The PDK used here is IHP SG13G2 with a modified .lib file: the timing, capacitance and power values were changed, while the .lef, .gds and wire RC files are unchanged. All results below are for the modified .lib, and differ from what the original PDK gives.

`config.mk`:
```
export PLATFORM = ihp-sg13g2
export DESIGN_NAME = fifo_word_packer
export DESIGN_NICKNAME = d
export VERILOG_FILES = /design/src/rtl/fifo_word_packer.sv
export SDC_FILE = /design/constraint.sdc
export NUM_CORES = 1
export LEC_CHECK = 0
export ABC_AREA = 0
export BUFFER_PORTS_ARGS = -buffer_cell sg13g2_buf_2
export CORE_ASPECT_RATIO = 1.5
export CORE_MARGIN = 22
export CORE_UTILIZATION = 53
export CTS_BUF_LIST = sg13g2_buf_16
export DETAILED_ROUTE_END_ITERATION = 6
export HOLD_SLACK_MARGIN = 0.1
export LIB_FILES = /design/modified/sg13g2_stdcell_typ_1p20V_25C.lib
export PLACE_DENSITY = 0.8
export SYNTH_ARGS = -nofsm -noshare
export SYNTH_HDL_FRONTEND = slang
export SYNTH_SLANG_ARGS = --single-unit
```
`constraint.sdc`:
```
create_clock -name clk -period 1.4 [get_ports clk]
set_input_delay 0.21 -clock clk [delete_from_list [all_inputs] [get_ports clk]]
set_output_delay 0.21 -clock clk [all_outputs]
set_load 0.005 [all_outputs]
```
`src/rtl/fifo_word_packer.sv`:
```
// Packs BYTES_PER_WORD show-ahead FIFO bytes (LSB first) into one word on a valid/ready port.
// Optional partial-word flush after an idle timeout: define FIFO_WORD_PACKER_TIMEOUT_EN.
module fifo_word_packer #(
  parameter int BYTE_WIDTH     = 8,
  parameter int BYTES_PER_WORD = 4,
  parameter int TIMEOUT_CYCLES = 255
) (
  input  logic                                 clk,
  input  logic                                 reset_n,
  input  logic [BYTE_WIDTH-1:0]                fifo_data_out,
  input  logic                                 fifo_data_out_vld,
  output logic                                 fifo_data_pop,
  output logic [BYTE_WIDTH*BYTES_PER_WORD-1:0] word_out,
  output logic                                 word_out_vld,
  input  logic                                 word_out_rdy,
  output logic [$clog2(BYTES_PER_WORD):0]      word_out_nbytes
);

  localparam int CW = $clog2(BYTES_PER_WORD) + 1;
  localparam int IW = $clog2(BYTES_PER_WORD);

  typedef enum logic {FILL, HOLD} state_t;

  state_t                                   state, state_nxt;
  logic [CW-1:0]                            byte_cnt;
  logic [BYTES_PER_WORD-1:0][BYTE_WIDTH-1:0] word_q;
  logic                                     last_slot;
  logic                                     handshake;
  logic                                     flush;

  assign last_slot = (byte_cnt == CW'(BYTES_PER_WORD - 1));
  assign handshake = (state == HOLD) & word_out_rdy;

`ifdef FIFO_WORD_PACKER_TIMEOUT_EN
  localparam int TW = $clog2(TIMEOUT_CYCLES + 1);
  logic [TW-1:0] idle_cnt;

  // Saturates at TIMEOUT_CYCLES; a pop on the flush edge takes priority.
  always_ff @(posedge clk or negedge reset_n) begin
    if (!reset_n)
      idle_cnt <= '0;
    else if (state == HOLD || fifo_data_pop || byte_cnt == '0)
      idle_cnt <= '0;
    else if (!fifo_data_out_vld && idle_cnt != TW'(TIMEOUT_CYCLES))
      idle_cnt <= idle_cnt + 1'b1;
  end

  assign flush = (state == FILL) & (byte_cnt != '0) & ~fifo_data_pop &
                 (idle_cnt == TW'(TIMEOUT_CYCLES));
`else
  assign flush = 1'b0;
`endif

  always_ff @(posedge clk or negedge reset_n) begin
    if (!reset_n) state <= FILL;
    else          state <= state_nxt;
  end

  always_comb begin
    state_nxt = state;
    case (state)
      FILL: if ((fifo_data_pop & last_slot) | flush) state_nxt = HOLD;
      HOLD: if (word_out_rdy) state_nxt = FILL;
      default: state_nxt = FILL;
    endcase
  end

  always_comb begin
    fifo_data_pop   = reset_n & fifo_data_out_vld & ((state == FILL) | word_out_rdy);
    word_out_vld    = (state == HOLD);
    word_out_nbytes = (state == HOLD) ? byte_cnt : '0;
    word_out        = word_q;
  end

  // A handshake retires the word; a same-cycle pop seeds slot 0 of a fresh word.
  always_ff @(posedge clk or negedge reset_n) begin
    if (!reset_n) begin
      word_q   <= '0;
      byte_cnt <= '0;
    end else if (handshake) begin
      word_q <= '0;
      if (fifo_data_pop) begin
        word_q[0] <= fifo_data_out;
        byte_cnt  <= CW'(1);
      end else begin
        byte_cnt  <= '0;
      end
    end else if (fifo_data_pop) begin
      word_q[byte_cnt[IW-1:0]] <= fifo_data_out;
      byte_cnt                 <= byte_cnt + 1'b1;
    end
  end

endmodule

```
`ihp-sg13g2_excerpts/config.mk`:
```
# Excerpt of ihp-sg13g2/config.mk
# The design's config.mk overrides what is set with ?=.
export DONT_USE_CELLS += \
sg13g2_lgcp_1 \
sg13g2_sighold \
sg13g2_slgcp_1 \
sg13g2_dfrbp_2
export MIN_ROUTING_LAYER    ?= Metal2
export MAX_ROUTING_LAYER    ?= Metal5
```
`ihp-sg13g2_excerpts/tech.lef`:
```
# Excerpt of ihp-sg13g2/lef/sg13g2_tech.lef
LAYER Metal2
  TYPE ROUTING ;
  DIRECTION VERTICAL ;
  PITCH 0.48 ;
  WIDTH 0.20 ;
END Metal2
LAYER Metal3
  TYPE ROUTING ;
  DIRECTION HORIZONTAL ;
  PITCH 0.42 ;
  WIDTH 0.20 ;
END Metal3
LAYER Metal4
  TYPE ROUTING ;
  DIRECTION VERTICAL ;
  PITCH 0.48 ;
  WIDTH 0.20 ;
END Metal4
LAYER Metal5
  TYPE ROUTING ;
  DIRECTION HORIZONTAL ;
  PITCH 0.42 ;
  WIDTH 0.20 ;
END Metal5
# Excerpt of ihp-sg13g2/lef/sg13g2_stdcell.lef
SITE CoreSite
  CLASS CORE ;
  SIZE 0.48 BY 3.78 ;
END CoreSite
```
`ihp-sg13g2_excerpts/setRC.tcl`:
```
# Excerpt of ihp-sg13g2/setRC.tcl
# kohm/um and pF/um, for estimates until the routed wires are extracted.
set_layer_rc -layer Metal2 -resistance 2.53519E-03 -capacitance 1.69121E-04
set_layer_rc -layer Metal3 -resistance 1.54329E-03 -capacitance 1.82832E-04
set_layer_rc -layer Metal4 -resistance 6.31424E-04 -capacitance 1.66454E-04
set_layer_rc -layer Metal5 -resistance 6.84051E-04 -capacitance 8.57431E-05
set_wire_rc -signal -resistance 2.07259E-03 -capacitance 1.73072E-04
set_wire_rc -clock -resistance 2.48603E-03 -capacitance 1.44812E-04
```
`ihp-sg13g2_excerpts/modified/cells.lib`:
```
/* modified .lib: these are not the original PDK's values */
/* Excerpt of the modified library that the flow read. It holds, for a selection of cell families,
   the type with the most instances after synthesis of run 1. It also covers part of the worst setup
   path after synthesis of run 1. Delay tables are given for some arcs of that path, cut to the rows
   and columns near its slews and loads. Where several tables fit an arc's edges, the slowest sets
   its delay; tables that set no delay on this path are left out. Further tables are examples, with
   their first few index points only. Everything else is left out. */
/* /design/modified/sg13g2_stdcell_typ_1p20V_25C.lib (modified) */
library (sg13g2_stdcell_typ_1p20V_25C) {
  delay_model : table_lookup;
  capacitive_load_unit (1,pf);
  leakage_power_unit : "1pW";
  time_unit : "1ns";
  voltage_unit : "1V";
  nom_voltage : 1.2;
  power_lut_template (POWER_7x7ds1) {
    variable_1 : input_transition_time;
    variable_2 : total_output_net_capacitance;
  }
  lu_table_template (TIMING_DELAY_7x7ds1) {
    variable_1 : input_net_transition;
    variable_2 : total_output_net_capacitance;
  }
  power_lut_template (passive_POWER_7x1ds1) {
    variable_1 : input_transition_time;
  }
  cell (sg13g2_a21oi_1) {
    area : 9.072;
    cell_leakage_power : 111.043;
    pin (Y) {
      direction : "output";
      function : "!((A1*A2)+B1)";
      max_capacitance : 0.3;
      timing () {
        related_pin : "A1";
        timing_sense : negative_unate;
        timing_type : combinational;
        cell_rise (TIMING_DELAY_7x7ds1) {
          index_1 ("0.0186, 0.0966");
          index_2 ("0.001, 0.0234, 0.039");
          values ( \
            "0.0652052, 0.248397, 0.373543", \
            "0.10098, 0.293515, 0.41925" \
          );
        }
      }
    }
    pin (A1) {
      direction : "input";
      capacitance : 0.00235086;
      rise_capacitance : 0.00232902;
      fall_capacitance : 0.0023727;
    }
    pin (A2) {
      direction : "input";
      capacitance : 0.0023786;
      rise_capacitance : 0.00241474;
      fall_capacitance : 0.00234246;
    }
    pin (B1) {
      direction : "input";
      capacitance : 0.00224507;
      rise_capacitance : 0.00230006;
      fall_capacitance : 0.00219008;
    }
  }
  cell (sg13g2_and2_1) {
    area : 9.072;
    cell_leakage_power : 108.712;
    pin (X) {
      direction : "output";
      function : "(A*B)";
      max_capacitance : 0.3;
      timing () {
        related_pin : "A";
        timing_sense : positive_unate;
        timing_type : combinational;
        cell_rise (TIMING_DELAY_7x7ds1) {
          index_1 ("0.0186, 0.0966");
          index_2 ("0.001, 0.0234");
          values ( \
            "0.08022, 0.163449", \
            "0.11917, 0.203576" \
          );
        }
      }
      internal_power () {
        related_pin : "B";
        rise_power (POWER_7x7ds1) {
          index_1 ("0.0186, 0.0966");
          index_2 ("0.001, 0.0234, 0.039");
          values ( \
            "0.00834359, 0.00877333, 0.00877584", \
            "0.00808036, 0.00846505, 0.00856791" \
          );
        }
      }
    }
    pin (A) {
      direction : "input";
      capacitance : 0.00249171;
      rise_capacitance : 0.00249348;
      fall_capacitance : 0.00248993;
    }
    pin (B) {
      direction : "input";
      capacitance : 0.0024854;
      rise_capacitance : 0.00253771;
      fall_capacitance : 0.00243309;
    }
  }
  cell (sg13g2_buf_1) {
    area : 7.2576;
    cell_leakage_power : 86.0473;
    pin (X) {
      direction : "output";
      function : "A";
      max_capacitance : 0.3;
    }
    pin (A) {
      direction : "input";
      capacitance : 0.00194652;
      rise_capacitance : 0.00197175;
      fall_capacitance : 0.00192128;
    }
  }
  cell (sg13g2_buf_16) {
    area : 45.36;
    pin (X) {
      direction : "output";
      function : "A";
      max_capacitance : 4.8;
      timing () {
        related_pin : "A";
        timing_sense : positive_unate;
        timing_type : combinational;
        cell_rise (TIMING_DELAY_7x7ds1) {
          index_1 ("0.0186, 0.0966");
          index_2 ("0.001, 0.3744, 0.624");
          values ( \
            "0.062686, 0.145535, 0.194883", \
            "0.104843, 0.189029, 0.238273" \
          );
        }
      }
    }
    pin (A) {
      direction : "input";
      capacitance : 0.0146629;
      rise_capacitance : 0.0149088;
      fall_capacitance : 0.014417;
    }
  }
  cell (sg13g2_buf_4) {
    area : 14.5152;
    pin (X) {
      direction : "output";
      function : "A";
      max_capacitance : 1.2;
      timing () {
        related_pin : "A";
        timing_sense : positive_unate;
        timing_type : combinational;
        cell_fall (TIMING_DELAY_7x7ds1) {
          index_1 ("0.0186, 0.0966");
          index_2 ("0.001, 0.0936");
          values ( \
            "0.069938, 0.141844", \
            "0.111827, 0.184862" \
          );
        }
      }
    }
    pin (A) {
      direction : "input";
      capacitance : 0.00318385;
      rise_capacitance : 0.00331891;
      fall_capacitance : 0.00304879;
    }
  }
  cell (sg13g2_dfrbpq_1) {
    area : 48.9888;
    cell_leakage_power : 245.048;
    pin (Q) {
      direction : "output";
      function : "IQ";
      max_capacitance : 0.3;
      timing () {
        related_pin : "CLK";
        timing_sense : non_unate;
        timing_type : rising_edge;
        cell_rise (TIMING_DELAY_7x7ds1) {
          index_1 ("0.0186, 0.0966");
          index_2 ("0.001, 0.0234, 0.039");
          values ( \
            "0.161001, 0.228203, 0.272818", \
            "0.199699, 0.267493, 0.312228" \
          );
        }
      }
    }
    pin (CLK) {
      direction : "input";
      capacitance : 0.00202187;
      rise_capacitance : 0.00216763;
      fall_capacitance : 0.00185181;
      internal_power () {
        rise_power (passive_POWER_7x1ds1) {
          index_1 ("0.0186, 0.0966, 0.174");
          values ( \
            "0.0135876, 0.0131124, 0.0131449" \
          );
        }
      }
    }
    pin (D) {
      direction : "input";
      capacitance : 0.00103632;
      rise_capacitance : 0.00102896;
      fall_capacitance : 0.0010437;
    }
    pin (RESET_B) {
      direction : "input";
      capacitance : 0.00371326;
      rise_capacitance : 0.00372051;
      fall_capacitance : 0.00370722;
    }
    ff (IQ,IQN) {
      clear : "RESET_B'";
      clocked_on : "CLK";
      next_state : "D";
    }
  }
  cell (sg13g2_inv_1) {
    area : 5.4432;
    cell_leakage_power : 59.223;
    pin (Y) {
      direction : "output";
      function : "!(A)";
      max_capacitance : 0.3;
      timing () {
        related_pin : "A";
        timing_sense : negative_unate;
        timing_type : combinational;
        cell_rise (TIMING_DELAY_7x7ds1) {
          index_1 ("0.0186, 0.0966");
          index_2 ("0.001, 0.0234, 0.039");
          values ( \
            "0.0277623, 0.114611, 0.172985", \
            "0.0537751, 0.171962, 0.232662" \
          );
        }
      }
    }
    pin (A) {
      direction : "input";
      capacitance : 0.00226529;
      rise_capacitance : 0.00230617;
      fall_capacitance : 0.00222441;
    }
  }
  cell (sg13g2_mux2_1) {
    area : 18.144;
    cell_leakage_power : 169.974;
    pin (X) {
      direction : "output";
      function : "(!S*A0)+(S*A1)";
      max_capacitance : 0.3;
      timing () {
        related_pin : "S";
        timing_sense : negative_unate;
        timing_type : combinational;
        when : "(A0 * !A1)";
        cell_rise (TIMING_DELAY_7x7ds1) {
          index_1 ("0.0186, 0.0966");
          index_2 ("0.001, 0.0234, 0.039");
          values ( \
            "0.146764, 0.234701, 0.290178", \
            "0.189056, 0.277125, 0.332621" \
          );
        }
      }
      internal_power () {
        related_pin : "S";
        rise_power (POWER_7x7ds1) {
          index_1 ("0.0186, 0.0966");
          index_2 ("0.001, 0.0234");
          values ( \
            "0.0127075, 0.0132403", \
            "0.0125796, 0.0130854" \
          );
        }
      }
    }
    pin (A0) {
      direction : "input";
      capacitance : 0.0025303;
      rise_capacitance : 0.00256894;
      fall_capacitance : 0.00249165;
    }
    pin (A1) {
      direction : "input";
      capacitance : 0.002625;
      rise_capacitance : 0.00266348;
      fall_capacitance : 0.00258651;
    }
    pin (S) {
      direction : "input";
      capacitance : 0.00459578;
      rise_capacitance : 0.0046379;
      fall_capacitance : 0.00455367;
    }
  }
  cell (sg13g2_nand2_1) {
    area : 7.2576;
    cell_leakage_power : 47.9349;
    pin (Y) {
      direction : "output";
      function : "!(A*B)";
      max_capacitance : 0.3;
    }
    pin (A) {
      direction : "input";
      capacitance : 0.00253962;
      rise_capacitance : 0.00257632;
      fall_capacitance : 0.00250291;
    }
    pin (B) {
      direction : "input";
      capacitance : 0.00262075;
      rise_capacitance : 0.00272451;
      fall_capacitance : 0.00251698;
    }
  }
  cell (sg13g2_nand4_1) {
    area : 10.8864;
    pin (Y) {
      direction : "output";
      function : "!(A*B*C*D)";
      max_capacitance : 0.3;
      timing () {
        related_pin : "D";
        timing_sense : negative_unate;
        timing_type : combinational;
        cell_fall (TIMING_DELAY_7x7ds1) {
          index_1 ("0.0186, 0.0966, 0.174");
          index_2 ("0.001, 0.0234");
          values ( \
            "0.0953997, 0.300023", \
            "0.125113, 0.333483", \
            "0.145475, 0.360451" \
          );
        }
      }
    }
    pin (A) {
      direction : "input";
      capacitance : 0.00252651;
      rise_capacitance : 0.00255417;
      fall_capacitance : 0.00249883;
    }
    pin (B) {
      direction : "input";
      capacitance : 0.0026491;
      rise_capacitance : 0.00273414;
      fall_capacitance : 0.00256405;
    }
    pin (C) {
      direction : "input";
      capacitance : 0.00266558;
      rise_capacitance : 0.00276181;
      fall_capacitance : 0.00256935;
    }
    pin (D) {
      direction : "input";
      capacitance : 0.00263942;
      rise_capacitance : 0.00274672;
      fall_capacitance : 0.00253213;
    }
  }
  cell (sg13g2_nor2_1) {
    area : 7.2576;
    cell_leakage_power : 64.6803;
    pin (Y) {
      direction : "output";
      function : "!(A+B)";
      max_capacitance : 0.3;
    }
    pin (A) {
      direction : "input";
      capacitance : 0.00310149;
      rise_capacitance : 0.00307242;
      fall_capacitance : 0.00313056;
    }
    pin (B) {
      direction : "input";
      capacitance : 0.00297744;
      rise_capacitance : 0.00305263;
      fall_capacitance : 0.00290225;
    }
  }
  cell (sg13g2_nor2b_2) {
    area : 12.7008;
    pin (Y) {
      direction : "output";
      function : "!(A+!B_N)";
      max_capacitance : 0.6;
      timing () {
        related_pin : "B_N";
        timing_sense : positive_unate;
        timing_type : combinational;
        cell_rise (TIMING_DELAY_7x7ds1) {
          index_1 ("0.0186, 0.0966");
          index_2 ("0.001, 0.0468");
          values ( \
            "0.130405, 0.35521", \
            "0.193529, 0.418531" \
          );
        }
      }
    }
    pin (A) {
      direction : "input";
      capacitance : 0.00578508;
      rise_capacitance : 0.00594454;
      fall_capacitance : 0.00562564;
    }
    pin (B_N) {
      direction : "input";
      capacitance : 0.00273408;
      rise_capacitance : 0.00277952;
      fall_capacitance : 0.00268864;
    }
  }
  cell (sg13g2_o21ai_1) {
    area : 9.072;
    cell_leakage_power : 72.1848;
    pin (Y) {
      direction : "output";
      function : "!((A1+A2)*B1)";
      max_capacitance : 0.3;
      timing () {
        related_pin : "A1";
        timing_sense : negative_unate;
        timing_type : combinational;
        cell_rise (TIMING_DELAY_7x7ds1) {
          index_1 ("0.0186, 0.0966, 0.174");
          index_2 ("0.001, 0.0234, 0.039");
          values ( \
            "0.0648363, 0.216918, 0.321054", \
            "0.0924879, 0.248351, 0.352762", \
            "0.110467, 0.275252, 0.380045" \
          );
        }
      }
    }
    pin (A1) {
      direction : "input";
      capacitance : 0.00262981;
      rise_capacitance : 0.00270206;
      fall_capacitance : 0.00255756;
    }
    pin (A2) {
      direction : "input";
      capacitance : 0.00260567;
      rise_capacitance : 0.00275148;
      fall_capacitance : 0.00245985;
    }
    pin (B1) {
      direction : "input";
      capacitance : 0.00250351;
      rise_capacitance : 0.0025737;
      fall_capacitance : 0.00243332;
    }
  }
}
```
(results with the modified .lib)
# == Yosys cells after proc, flatten, opt, wreduce, memory -nomap -nowiden ==
# Index checks and enable logic that the tools add are counted.
# word_totals
register_bits,36
latch_bits,0
mem_bits_rw,0
romBits,0
in_bits,12
output_inout_bits,37
wordCells,31
mem_count,0
# op_classes
add_sub_neg,1
multipliers,0
div,0
n_lt_le_gt_ge,2
eq_ne,1
n_shift,0
mux,13
n_bitwise,6
reduce_logical,2
# op_table
op,count
32-bit 2-to-1 mux,2
32-bit bitwise mux,1
8-bit demux with 2-bit select,1
8-bit 2-to-1 mux,2
3-bit 2-to-1 mux,3
1-bit bitwise AND,4
3-bit by 1-bit adder with 3-bit output (second input constant),1
3-bit by 2-bit == test with 1-bit output (second input constant),1
2-bit by 3-bit < comparator with 1-bit output (second input constant),1
1-bit 2-to-1 mux,3
2-bit by 1-bit greater-or-equal comparator with 1-bit output (second input constant),1
1-bit case mux with 2 select lines,1
2-bit nonzero test,1
1-bit logical AND,1
1-bit inverter,1
1-bit OR,1

# == Depth between registers and ports, before layout ==
# Gate-level depths: netlist of run 1.
# depth
word_depth,7
ltp_mapped,5
mapped_depth_nobuf,3

# == Worst setup path after synthesis of run 1 ==
# Ideal clock, no wire load.
# synth_timing
kind,input-to-reg
startpoint,input fifo_data_out_vld
endpoint,"register word_q, in the netlist word_out[19]"
setup_ps,123
arrival_time_ps,911
required_ps,1277
setup_slack_ps,366
cell_stages,5
path_buffers,2
cell_sequence,buf_16 -> nor2b_2 -> nand4_1 -> buf_4 -> mux2_1
# synth_via
elab_chain_cells,3
# synth_lines
element,line,rtl
start: declaration,11,"input logic fifo_data_out_vld,"
1-bit bitwise AND (2 in series),69,fifo_data_pop = reset_n & fifo_data_out_vld & ((state == FILL) | word_out_rdy);
2-bit nonzero test (no source line),-,
end signal: indexed assignment,89,word_q[byte_cnt[IW-1:0]] <= fifo_data_out;
end: declaration,26,logic [BYTES_PER_WORD-1:0][BYTE_WIDTH-1:0] word_q;
# No other way between the ends.
# A chain may end at the register's enable or synchronous reset.

# == Worst setup path in the final report of run 1 ==
# layout_timing
startpoint,register state (netlist: word_out_vld)
endpoint,"register word_q, in the netlist word_out[11]"
# layout_via
elab_chain_cells,4
elab_cells_between_ends,6
cone_classes,1 x mux; 4 x bitwise; 1 x reduce/logical
# layout_lines
element,line,rtl
start: declaration,24,"state_t state, state_nxt;"
start signal: assignment,56,else state <= state_nxt;
1-bit inverter,-,
1-bit OR,69,
1-bit bitwise AND,69,
2-bit nonzero test (no source line),-,
# Several ways; a longest one is shown, not always the timed one.

# == Cells and area after synthesis of run 1, for the excerpt's cell types ==
# synth_cells_by_type
cell,count,area_um2
dfrbpq_1,36,1763.6
and2_1,32,290.3
mux2_1,25,453.6
o21ai_1,18,163.3
nand2_1,10,72.6
buf_1,5,36.3
buf_4,3,43.5
inv_1,3,16.3
buf_16,2,90.7
nor2_1,2,14.5
nor2b_2,1,12.7
nand4_1,1,10.9
a21oi_1,1,9.1
types not in the excerpt (7),15,177.8
total,154,3155.2

# == Slew, load and delay along the worst setup path after synthesis of run 1 ==
# Ideal clock, no wire load.
# synth_path_start
kind,input-to-reg
input_arrival_ns,0.2100
# synth_arcs
cell,pins,edges,in_slew_ns,output_load_pF,arc_delay_ns,out_arrival_ns
buf_16,A to X,rise to rise,0.0000,0.0254,0.0580,0.2680
nor2b_2,B_N to Y,rise to rise,0.0218,0.0132,0.1931,0.4611
nand4_1,D to Y,rise to fall,0.1208,0.0030,0.1507,0.6118
buf_4,A to X,fall to fall,0.0887,0.0364,0.1355,0.7473
mux2_1,S to X,fall to rise,0.0492,0.0010,0.1635,0.9108
# synth_path_end
arrival_time_ns,0.9108
required_ns,1.2769
setup_slack_ns,0.3660

(results with the modified .lib)
==> results.py, run 1 <==
metrics = {
    "placed_design": {
        "placed_area_um2": 3570,
        "dp_slack_ns": 0.124,
        "dp_cells": 213,
        "place.gp.congestion": 0.489,
        "dp_hpwl_mm": 4.99,
        "place.port_buffers": 48,
    },
    "global_routing": {
        "grt_remaining_overflow": 0,
        "grt_antenna_before_repair": 0,
        "busiest_layer": "Metal2",
        "metal2_usage_pct": 18.2,
        "track_usage_pct": 6.43,
        "grt_first_pass_wirelength_mm": 9.85,
        "grt_pass1_vias": 1395,
        "gr-usage-metal3_pct": 8.55,
        "grtUsagemetal4_pct": 0,
        "grt_max_degree": 9,
    },
    "worst_setup_path": {
        "critical-path-max-stage-delay_ns": 0.24,
        "critPathMaxFanout": 8,
        "timing.critical_path.buf_inv": 1,
        "slowest_stage": "buf_1",
        "end_kind": "flop",
        "arrival_ns": 1.21,
        "path_cells": "nor2b_2 > nand3_1 > buf_1 > mux2_1",
        "crit_family": "simple AND/OR/NAND/NOR gates",
        "startpoint_type": "flop",
        "path_class": "reg2reg",
        "required_ns": 1.45,
    },
    "finish": {
        "num_antenna_cells": 0,
        "n_fill_cell": 246,
        "multi_input_area_um2": 1200,
        "layout-drive-gt1-share_pct": 27.0,
        "area_growth_pct": 26.9,
        "seq_area_um2": 1760,
        "stdcell_area_um2": 4000,
        "fin_util_pct": 70.2,
        "instances_no_fill": 226,
        "nets": 236,
    },
    "drt": {
        "wl_per_cell_um": 28.7,
        "ant_nets": 0,
        "drc": 0,
        "vias_per_cell": 6.00,
        "first_pass_iters": 4,
        "vias": 1356,
        "drt_wl_total_mm": 6.49,
        "drt_iter0_markers": 91,
    },
    "logic_synthesis": {
        "synthCells": 154,
        "syn_area_um2": 3160,
        "syn_nets": 166,
        "synth_warnings": 1,
        "yosys.area.top_type": "dfrbpq_1",
        "ys_types": 20,
        "syn_avg_cell_area_um2": 20.5,
        "yosys-top-cells-count": "36 x dfrbpq_1, 32 x and2_1, 25 x mux2_1, 18 x o21ai_1, 10 x nand2_1",
        "synth_top_area_share_pct": 55.9,
        "synth.area.top_cells": "dfrbpq_1 56%, mux2_1 14%, and2_1 9.2%",
        "synth.most_common_cell": "dfrbpq_1",
        "synthFlopType": "dfrbpq_1",
        "ys_seq_area_share_pct": 55.9,
        "synth-seq-cells": 36,
    },
    "sta": {
        "fin_hold_ws_ns": 0.295,
        "tightest_slew_ns": 0.376,
        "tns_ns": 0,
        "setup_violations": 0,
        "slew-limit-headroom_pct": 85.0,
        "fin_crit_ns": 1.16,
        "rsz0062_at_grt": "no",
        "hold_violations": 0,
        "fmax_mhz": 859,
        "timing.final.ws_setup_ns": 0.236,
        "clock_skew_ns": 0.00527,
        "drv_fanout": 0,
        "maxSlewViolCount": 0,
        "fin_crit_sh_pct": 83.2,
    },
    "clock_tree": {
        "cts_tree": "done",
        "root_buffer": "buf_16",
        "post-cts-setup-buffers": 0,
        "cts_buffers": 9,
        "cts.sinks": 36,
        "clk_pin_slew_ns": 0.02,
        "ctsHoldBuffers": 0,
        "clock_latency_ns": 0.18,
        "cts_buffer_depth": 2,
        "cts.htree.levels": 3,
        "ctsResizeCount": 0,
    },
    "floorplanning": {
        "taps": 0,
        "core_area_um2": 5700,
        "row_count": 24,
        "die_w_um": 107,
        "initial_core_util_pct": 55.3,
        "die_area_um2": 14800,
        "die_height_um": 138,
        "ioPinCount": 49,
    },
    "power_and_ir_drop": {
        "ir_drop_mv": 6.00,
        "power_density_nw_per_um2": 1340,
        "finalPower_mw": 5.38,
        "power.leakage_nw": 84.0,
    },
    "run": {
        "drv_cap": 0,
    },
    "worst_hold_path": {
        "min_path_type": "in2reg",
    },
    "status": {
        "status": "finished, final reports clean",
    },
}
==> kinds of logic after synthesis <==
family / count (synthesis) / share of synthesized area (%)
AO/OA/AOI/OAI: 19 / 5.46
buffers and inverters: 14 / 6.21
flip-flops: 36 / 55.9
multiplexers: 25 / 14.4
AND/OR/NAND/NOR: 60 / 18.1
==> cell usage in the layout, fill, tap and decap left out <==
master    instances
a21oi_1           1
and2_1           32
and3_1            8
and4_1            1
buf_1            20
buf_16            9
buf_2            50
dfrbpq_1         36
inv_1             7
mux2_1           25
nand2_1          10
nand2b_1          1
nand3_1           2
nand4_1           1
nor2_1            2
nor2b_2           1
nor3_1            1
nor3_2            1
o21ai_1          18
==> layout make-up <==
type | count | share of cell area (%)
clock buffers | 9 | 10.2
inverters | 3 | 0.408
repair buffers | 70 | 15.0
flip-flops and latches | 36 | 44.0
multi-input cells | 104 | 29.9
clock inverters | 4 | 0.544
==> state kept, by name, indices dropped and copies added (netlist names) <==
signal        count
word_out         32
word_out_vld      1
byte_cnt          3
==> worst paths after layout <==
| path | from | end | slack [ns] | cells past startpoint |
|---|---|---|---|---|
| worst max register to register | word_out_vld | word_out[11] | 0.24 | 4 |
| worst min-delay path | fifo_data_out[5] | word_out[13] | 0.29 | 2 |
| min in group asynchronous | reset_n | word_out[0] | 0.42 | 2 |
| worst min register to register | word_out[1] | word_out[1] | 0.29 | 2 |
| max in group asynchronous | reset_n | word_out[29] | 0.70 | 3 |
| worst max-delay path | word_out_vld | word_out[11] | 0.24 | 4 |
==> report_power, final <==
group	total, mW	internal [mW]	switching, mW
combinational	1.16	0.773	0.386
sequential	2.70	2.53	0.166
clock	1.53	1.23	0.298
total	5.38	4.53	0.850
==> metal layers <==
layer,routed length (um),vias up
Metal1,-,695
Metal2,3750,620
Metal3,2520,41
Metal4,222,0
Metal5,0,-
(Power assumes the default switching activity.)
==> run 2, diff against run 1 <==
==> constraint.sdc (replaced) <==
create_clock -name clk -period 1.1 [get_ports clk]
set_input_delay 0.165 -clock clk [delete_from_list [all_inputs] [get_ports clk]]
set_output_delay 0.165 -clock clk [all_outputs]
set_load 0.005 [all_outputs]
(results with the modified .lib)
==> run 2 against run 1 <==
Effect of this change: register-to-register slack lost 0.17 ns; sequential cell count is the same; non-clock buffer count grew 8; clock skew shrank 0.0020 ns; fmax grew 13%; combinational power grew 30%; first-iteration DRC count shrank 18%; final area grew 1.9%; critical path type unchanged; critical endpoint is now word_out[20].
==> results.py, run 2 (synthesis gave the netlist of run 1 again) <==
metrics = {
    "status": {
        "status": "finished, final reports clean",
    },
    "drt": {
        "vias_per_cell": 5.75,
        "ant_nets": 0,
        "wl_per_cell_um": 27.7,
        "drt_wl_total_mm": 6.49,
        "drt_iter0_markers": 75,
        "drc": 0,
        "vias": 1345,
        "first_pass_iters": 4,
    },
    "floorplanning": {
        "die_w_um": 107,
        "core_area_um2": 5700,
        "die_height_um": 138,
        "die_area_um2": 14800,
        "row_count": 24,
        "taps": 0,
        "initial_core_util_pct": 55.3,
        "ioPinCount": 49,
    },
    "global_routing": {
        "grt_max_degree": 9,
        "track_usage_pct": 6.29,
        "grt_remaining_overflow": 0,
        "grt_pass1_vias": 1400,
        "grt_first_pass_wirelength_mm": 9.76,
        "grt_antenna_before_repair": 0,
    },
    "finish": {
        "final_common_cell": "buf_2",
        "final_cell_mix": "55 x buf_2, 35 x dfrbpq_1, 32 x and2_1, 25 x mux2_1, 22 x buf_1",
        "nets": 244,
        "layout-drive-gt1-share_pct": 29.1,
        "instances_no_fill": 234,
        "largest_reg_flops": 32,
        "num_antenna_cells": 0,
        "area_growth_pct": 29.3,
    },
    "sta": {
        "fin_crit_ns": 1.03,
        "timing.final.ws_setup_ns": 0.0664,
        "drv_fanout": 0,
        "fin_hold_ws_ns": 0.252,
        "fmax_mhz": 968,
        "clock_skew_ns": 0.00326,
        "hold_violations": 0,
        "setup_violations": 0,
        "tightest_slew_ns": 0.194,
        "fin_crit_sh_pct": 94.0,
        "slew-limit-headroom_pct": 92.3,
        "maxSlewViolCount": 0,
    },
    "worst_setup_path": {
        "r2r_slack_ns": 0.07,
        "required_ns": 1.14,
        "path_class": "reg2reg",
        "startpoint_type": "flop",
        "arrival_ns": 1.08,
        "r2r-start": "word_out_vld",
        "r2r_cells": 4,
        "r2r_end": "word_out[20]",
        "crit_start": "word_out_vld",
        "end_kind": "flop",
        "critPathMaxFanout": 5,
        "crit_end": "word_out[20]",
    },
    "clock_tree": {
        "cts.htree.levels": 3,
        "cts_buffers": 9,
        "cts_buffer_depth": 2,
        "cts.sinks": 36,
        "clk_pin_slew_ns": 0.02,
        "root_buffer": "buf_16",
        "clock_latency_ns": 0.17,
        "cts_tree": "done",
    },
    "power_and_ir_drop": {
        "switchingPower_mw": 1.08,
        "seq_power_share_pct": 49.7,
        "power_density_nw_per_um2": 1690,
        "power.leakage_nw": 81.9,
        "p_int_mw": 5.79,
        "clkPwrFrac_pct": 28.3,
        "finalPower_mw": 6.88,
        "ir_drop_mv": 17.2,
        "swShare_pct": 15.8,
        "combPwrFrac_pct": 22.0,
    },
    "placed_design": {
        "place.port_buffers": 48,
        "dp_slack_ns": -0.0721,
        "dp_cells": 220,
        "dp_hpwl_mm": 5.10,
        "place.gp.congestion": 0.495,
    },
    "worst_hold_path": {
        "min_path_type": "in2reg",
        "hold_depth": 2,
    },
    "run": {
        "drv_cap": 0,
    },
}
-- run 2: area by class of cell --
| type | instances | area, um2 |
|---|---|---|
| clock buffer | 9 | 408 |
| clock inverter | 4 | 21.8 |
| fill | 245 | 1620 |
| inverter | 3 | 16.3 |
| multi-input combinational | 104 | 1200 |
| sequential | 36 | 1770 |
| timing repair buffer | 78 | 673 |
-- run 2: power by group through the flow --
stage          Sequential [mW]  Clock (mW)  Combinational, mW
2_1_floorplan             3.41           0              0.829
3_3_place_gp              3.42           0               1.49
3_5_place_dp              3.43           0               1.52
4_1_cts                   3.42        1.96               1.54
5_1_grt                   3.46        2.01               1.66
6_report                  3.42        1.94               1.51
-- run 2: how the worst min path moves through the flow --
stage	slack, ns	from	endpoint
6_report	0.25	fifo_data_out[3]	word_out[19]
3_3_place_gp	0.28	byte_cnt[2]	word_out_vld
5_1_grt	0.25	fifo_data_out[7]	word_out[15]
2_1_floorplan	0.26	reset_n	byte_cnt[0]
4_1_cts	0.25	fifo_data_out[5]	word_out[13]
3_5_place_dp	0.29	word_out[4]	word_out[4]
-- run 2: through the flow --
| stage | instance area [um2] | setup TNS (ns) | utilization, % |
|---|---|---|---|
| floorplan | 3160 | 0 | - |
| global placement | 3630 | 0 | 63.7 |
| detailed placement | 3630 | -0.702 | 63.7 |
| CTS | 4060 | 0 | 71.2 |
| global route | 4080 | -0.000299 | 71.5 |
| finish | 4080 | 0 | 71.5 |
-- run 2: critical path, stage by stage (launching register included) --
cell,delay [ns]
dfrbpq_2,0.20
nor2b_2,0.15
nand4_1,0.19
buf_2,0.17
mux2_1,0.19
-- run 2: repair_timing --
action                                  in CTS  in global routing
resized for setup                            1                  3
hold buffers                                 0                  0
endpoints found under the setup margin       2                 21
setup buffers                                0                  1
pin swaps                                    0                  1
-- run 2: routing by layer --
metal   routed length [um]  global-route usage, %  up-vias
Metal5                   0                      0        -
Metal4                 137                      0        0
Metal3                2510                   8.19       18
Metal2                3840                   18.0      623
Metal1                   -                      -      704
==> run 3, diff against run 2 <==
--- a/config.mk
+++ b/config.mk
@@ -14,6 +14,7 @@
 export DETAILED_ROUTE_END_ITERATION = 6
 export HOLD_SLACK_MARGIN = 0.1
 export LIB_FILES = /design/modified/sg13g2_stdcell_typ_1p20V_25C.lib
+export MAX_ROUTING_LAYER = Metal4
 export PLACE_DENSITY = 0.8
 export SYNTH_ARGS = -nofsm -noshare
 export SYNTH_HDL_FRONTEND = slang
(results with the modified .lib)
==> run 3 against run 2 <==
Effect of this change: core utilization is essentially flat; clock-buffer cell count unchanged; clock skew fell by 0.0020 ns; non-clock buffer count stayed put; first-iteration DRC count decreased by 29%; via count down 0.30%; fmax is 2.5% lower; sequential share of layout area barely moved; sequential power about the same; wire length shrank 0.12%; global-route usage rose by 2.4 points; largest power group unchanged.
==> results.py, run 3 (synthesis gave the netlist of run 1 again) <==
metrics = {
    "drt": {
        "drt_iter0_markers": 53,
        "first_pass_iters": 4,
        "wl_metal4_um": 145,
        "wl_per_cell_um": 27.7,
        "drc": 0,
        "drt_wl_total_mm": 6.48,
        "ant_nets": 0,
        "wl_metal3_mm": 2.49,
        "vias": 1341,
        "wl_metal2_mm": 3.84,
        "vias_per_cell": 5.73,
        "top_layer": "Metal4",
    },
    "floorplanning": {
        "taps": 0,
        "core_area_um2": 5700,
        "initial_core_util_pct": 55.3,
        "die_area_um2": 14800,
        "die_w_um": 107,
        "ioPinCount": 49,
        "row_count": 24,
        "die_height_um": 138,
    },
    "worst_setup_path": {
        "crit_family": "simple AND/OR/NAND/NOR gates",
        "startpoint_type": "flop",
        "critical-path-max-stage-delay_ns": 0.20,
        "timing.critical_path.buf_inv": 1,
        "path_class": "reg2reg",
        "path_cells": "nor2b_2 > nand4_1 > buf_2 > mux2_1",
        "crit_start": "word_out_vld",
        "end_kind": "flop",
        "required_ns": 1.14,
        "r2r-start": "word_out_vld",
        "slowest_stage": "dfrbpq_2",
        "critPathMaxFanout": 5,
        "arrival_ns": 1.10,
    },
    "global_routing": {
        "track_usage_pct": 8.65,
        "grt_max_degree": 9,
        "grt_antenna_before_repair": 0,
        "grt_first_pass_wirelength_mm": 9.75,
        "grt_remaining_overflow": 0,
        "grt_pass1_vias": 1414,
    },
    "finish": {
        "largest_reg_flops": 32,
        "area_growth_pct": 29.4,
        "nets": 244,
        "stdcell_area_um2": 4080,
        "final_common_cell": "buf_2",
        "final_cell_mix": "56 x buf_2, 35 x dfrbpq_1, 32 x and2_1, 25 x mux2_1, 21 x buf_1",
        "n_fill_cell": 244,
        "layout-drive-gt1-share_pct": 29.5,
        "num_antenna_cells": 0,
    },
    "clock_tree": {
        "cts_buffer_depth": 2,
        "cts_tree": "done",
        "clk_pin_slew_ns": 0.02,
        "clock_latency_ns": 0.17,
        "root_buffer": "buf_16",
        "cts.sinks": 36,
        "cts_buffers": 9,
        "ctsHoldBuffers": 0,
        "cts.htree.levels": 3,
    },
    "sta": {
        "slew-limit-headroom_pct": 92.3,
        "fin_crit_sh_pct": 96.3,
        "fmax_mhz": 944,
        "drv_fanout": 0,
        "fin_crit_ns": 1.06,
        "rsz0062_at_grt": "no",
        "hold_violations": 0,
        "clock_skew_ns": 0.00129,
        "tightest_slew_ns": 0.193,
        "setup_violations": 0,
        "maxSlewViolCount": 0,
        "tns_ns": 0,
        "fin_hold_ws_ns": 0.255,
    },
    "status": {
        "status": "finished, final reports clean",
    },
    "worst_hold_path": {
        "hold_start": "fifo_data_out[3]",
        "min_path_type": "in2reg",
    },
    "run": {
        "drv_cap": 0,
    },
    "placed_design": {
        "place.gp.congestion": 0.612,
        "placed_area_um2": 3630,
        "dp_hpwl_mm": 5.10,
        "place.port_buffers": 48,
    },
    "power_and_ir_drop": {
        "finalPower_mw": 6.88,
        "power_density_nw_per_um2": 1680,
        "power.leakage_nw": 82.0,
        "ir_drop_mv": 17.2,
    },
}
[run 3: where the power goes]
group	total (mW)	internal [mW]	switching, mW
registers	3.42	3.22	0.200
clock network	1.94	1.56	0.379
logic	1.52	1.01	0.503
total	6.88	5.80	1.08
[run 3: final timing paths]
path                                 to  slack [ns]  cells past startpoint
max                        word_out[20]        0.04                      4
min                        word_out[19]        0.25                      2
max reg2reg                word_out[20]        0.04                      4
min reg2reg                 word_out[5]        0.30                      2
max in group asynchronous  word_out[15]        0.31                      4
min in group asynchronous  word_out[25]        0.36                      2
[run 3: routing by layer]
layer	up-vias	track usage, %
Metal5	-	-
Metal4	0	0
Metal3	18	8.42
Metal2	616	17.6
Metal1	707	-
[run 3: per-stage QoR]
| step | utilization, % | std cells | worst slack (ns) |
|---|---|---|---|
| after floorplan | - | 154 | 0.111 |
| after global placement | 63.7 | 220 | 0.00752 |
| after detailed placement | 63.7 | 220 | -0.0721 |
| after CTS | 71.2 | 233 | 0.0166 |
| after global routing | 71.6 | 234 | 0.000678 |
| final | 71.6 | 234 | 0.0404 |
[run 3: final cells by class]
type	instances	area, um2	area share [%]
clock inverters	4	21.8	0.533
repair buffers	78	675	16.5
flip-flops and latches	36	1770	43.2
clock buffers	9	408	10.0
inverters	3	16.3	0.400
multi-input cells	104	1200	29.3
[run 3: repair_timing]
item / in CTS / in global routing
setup buffers: 0 / 1
setup endpoints to repair: 2 / 21
pin swaps: 0 / 1
resized for setup: 1 / 4
cloned: 0 / 0
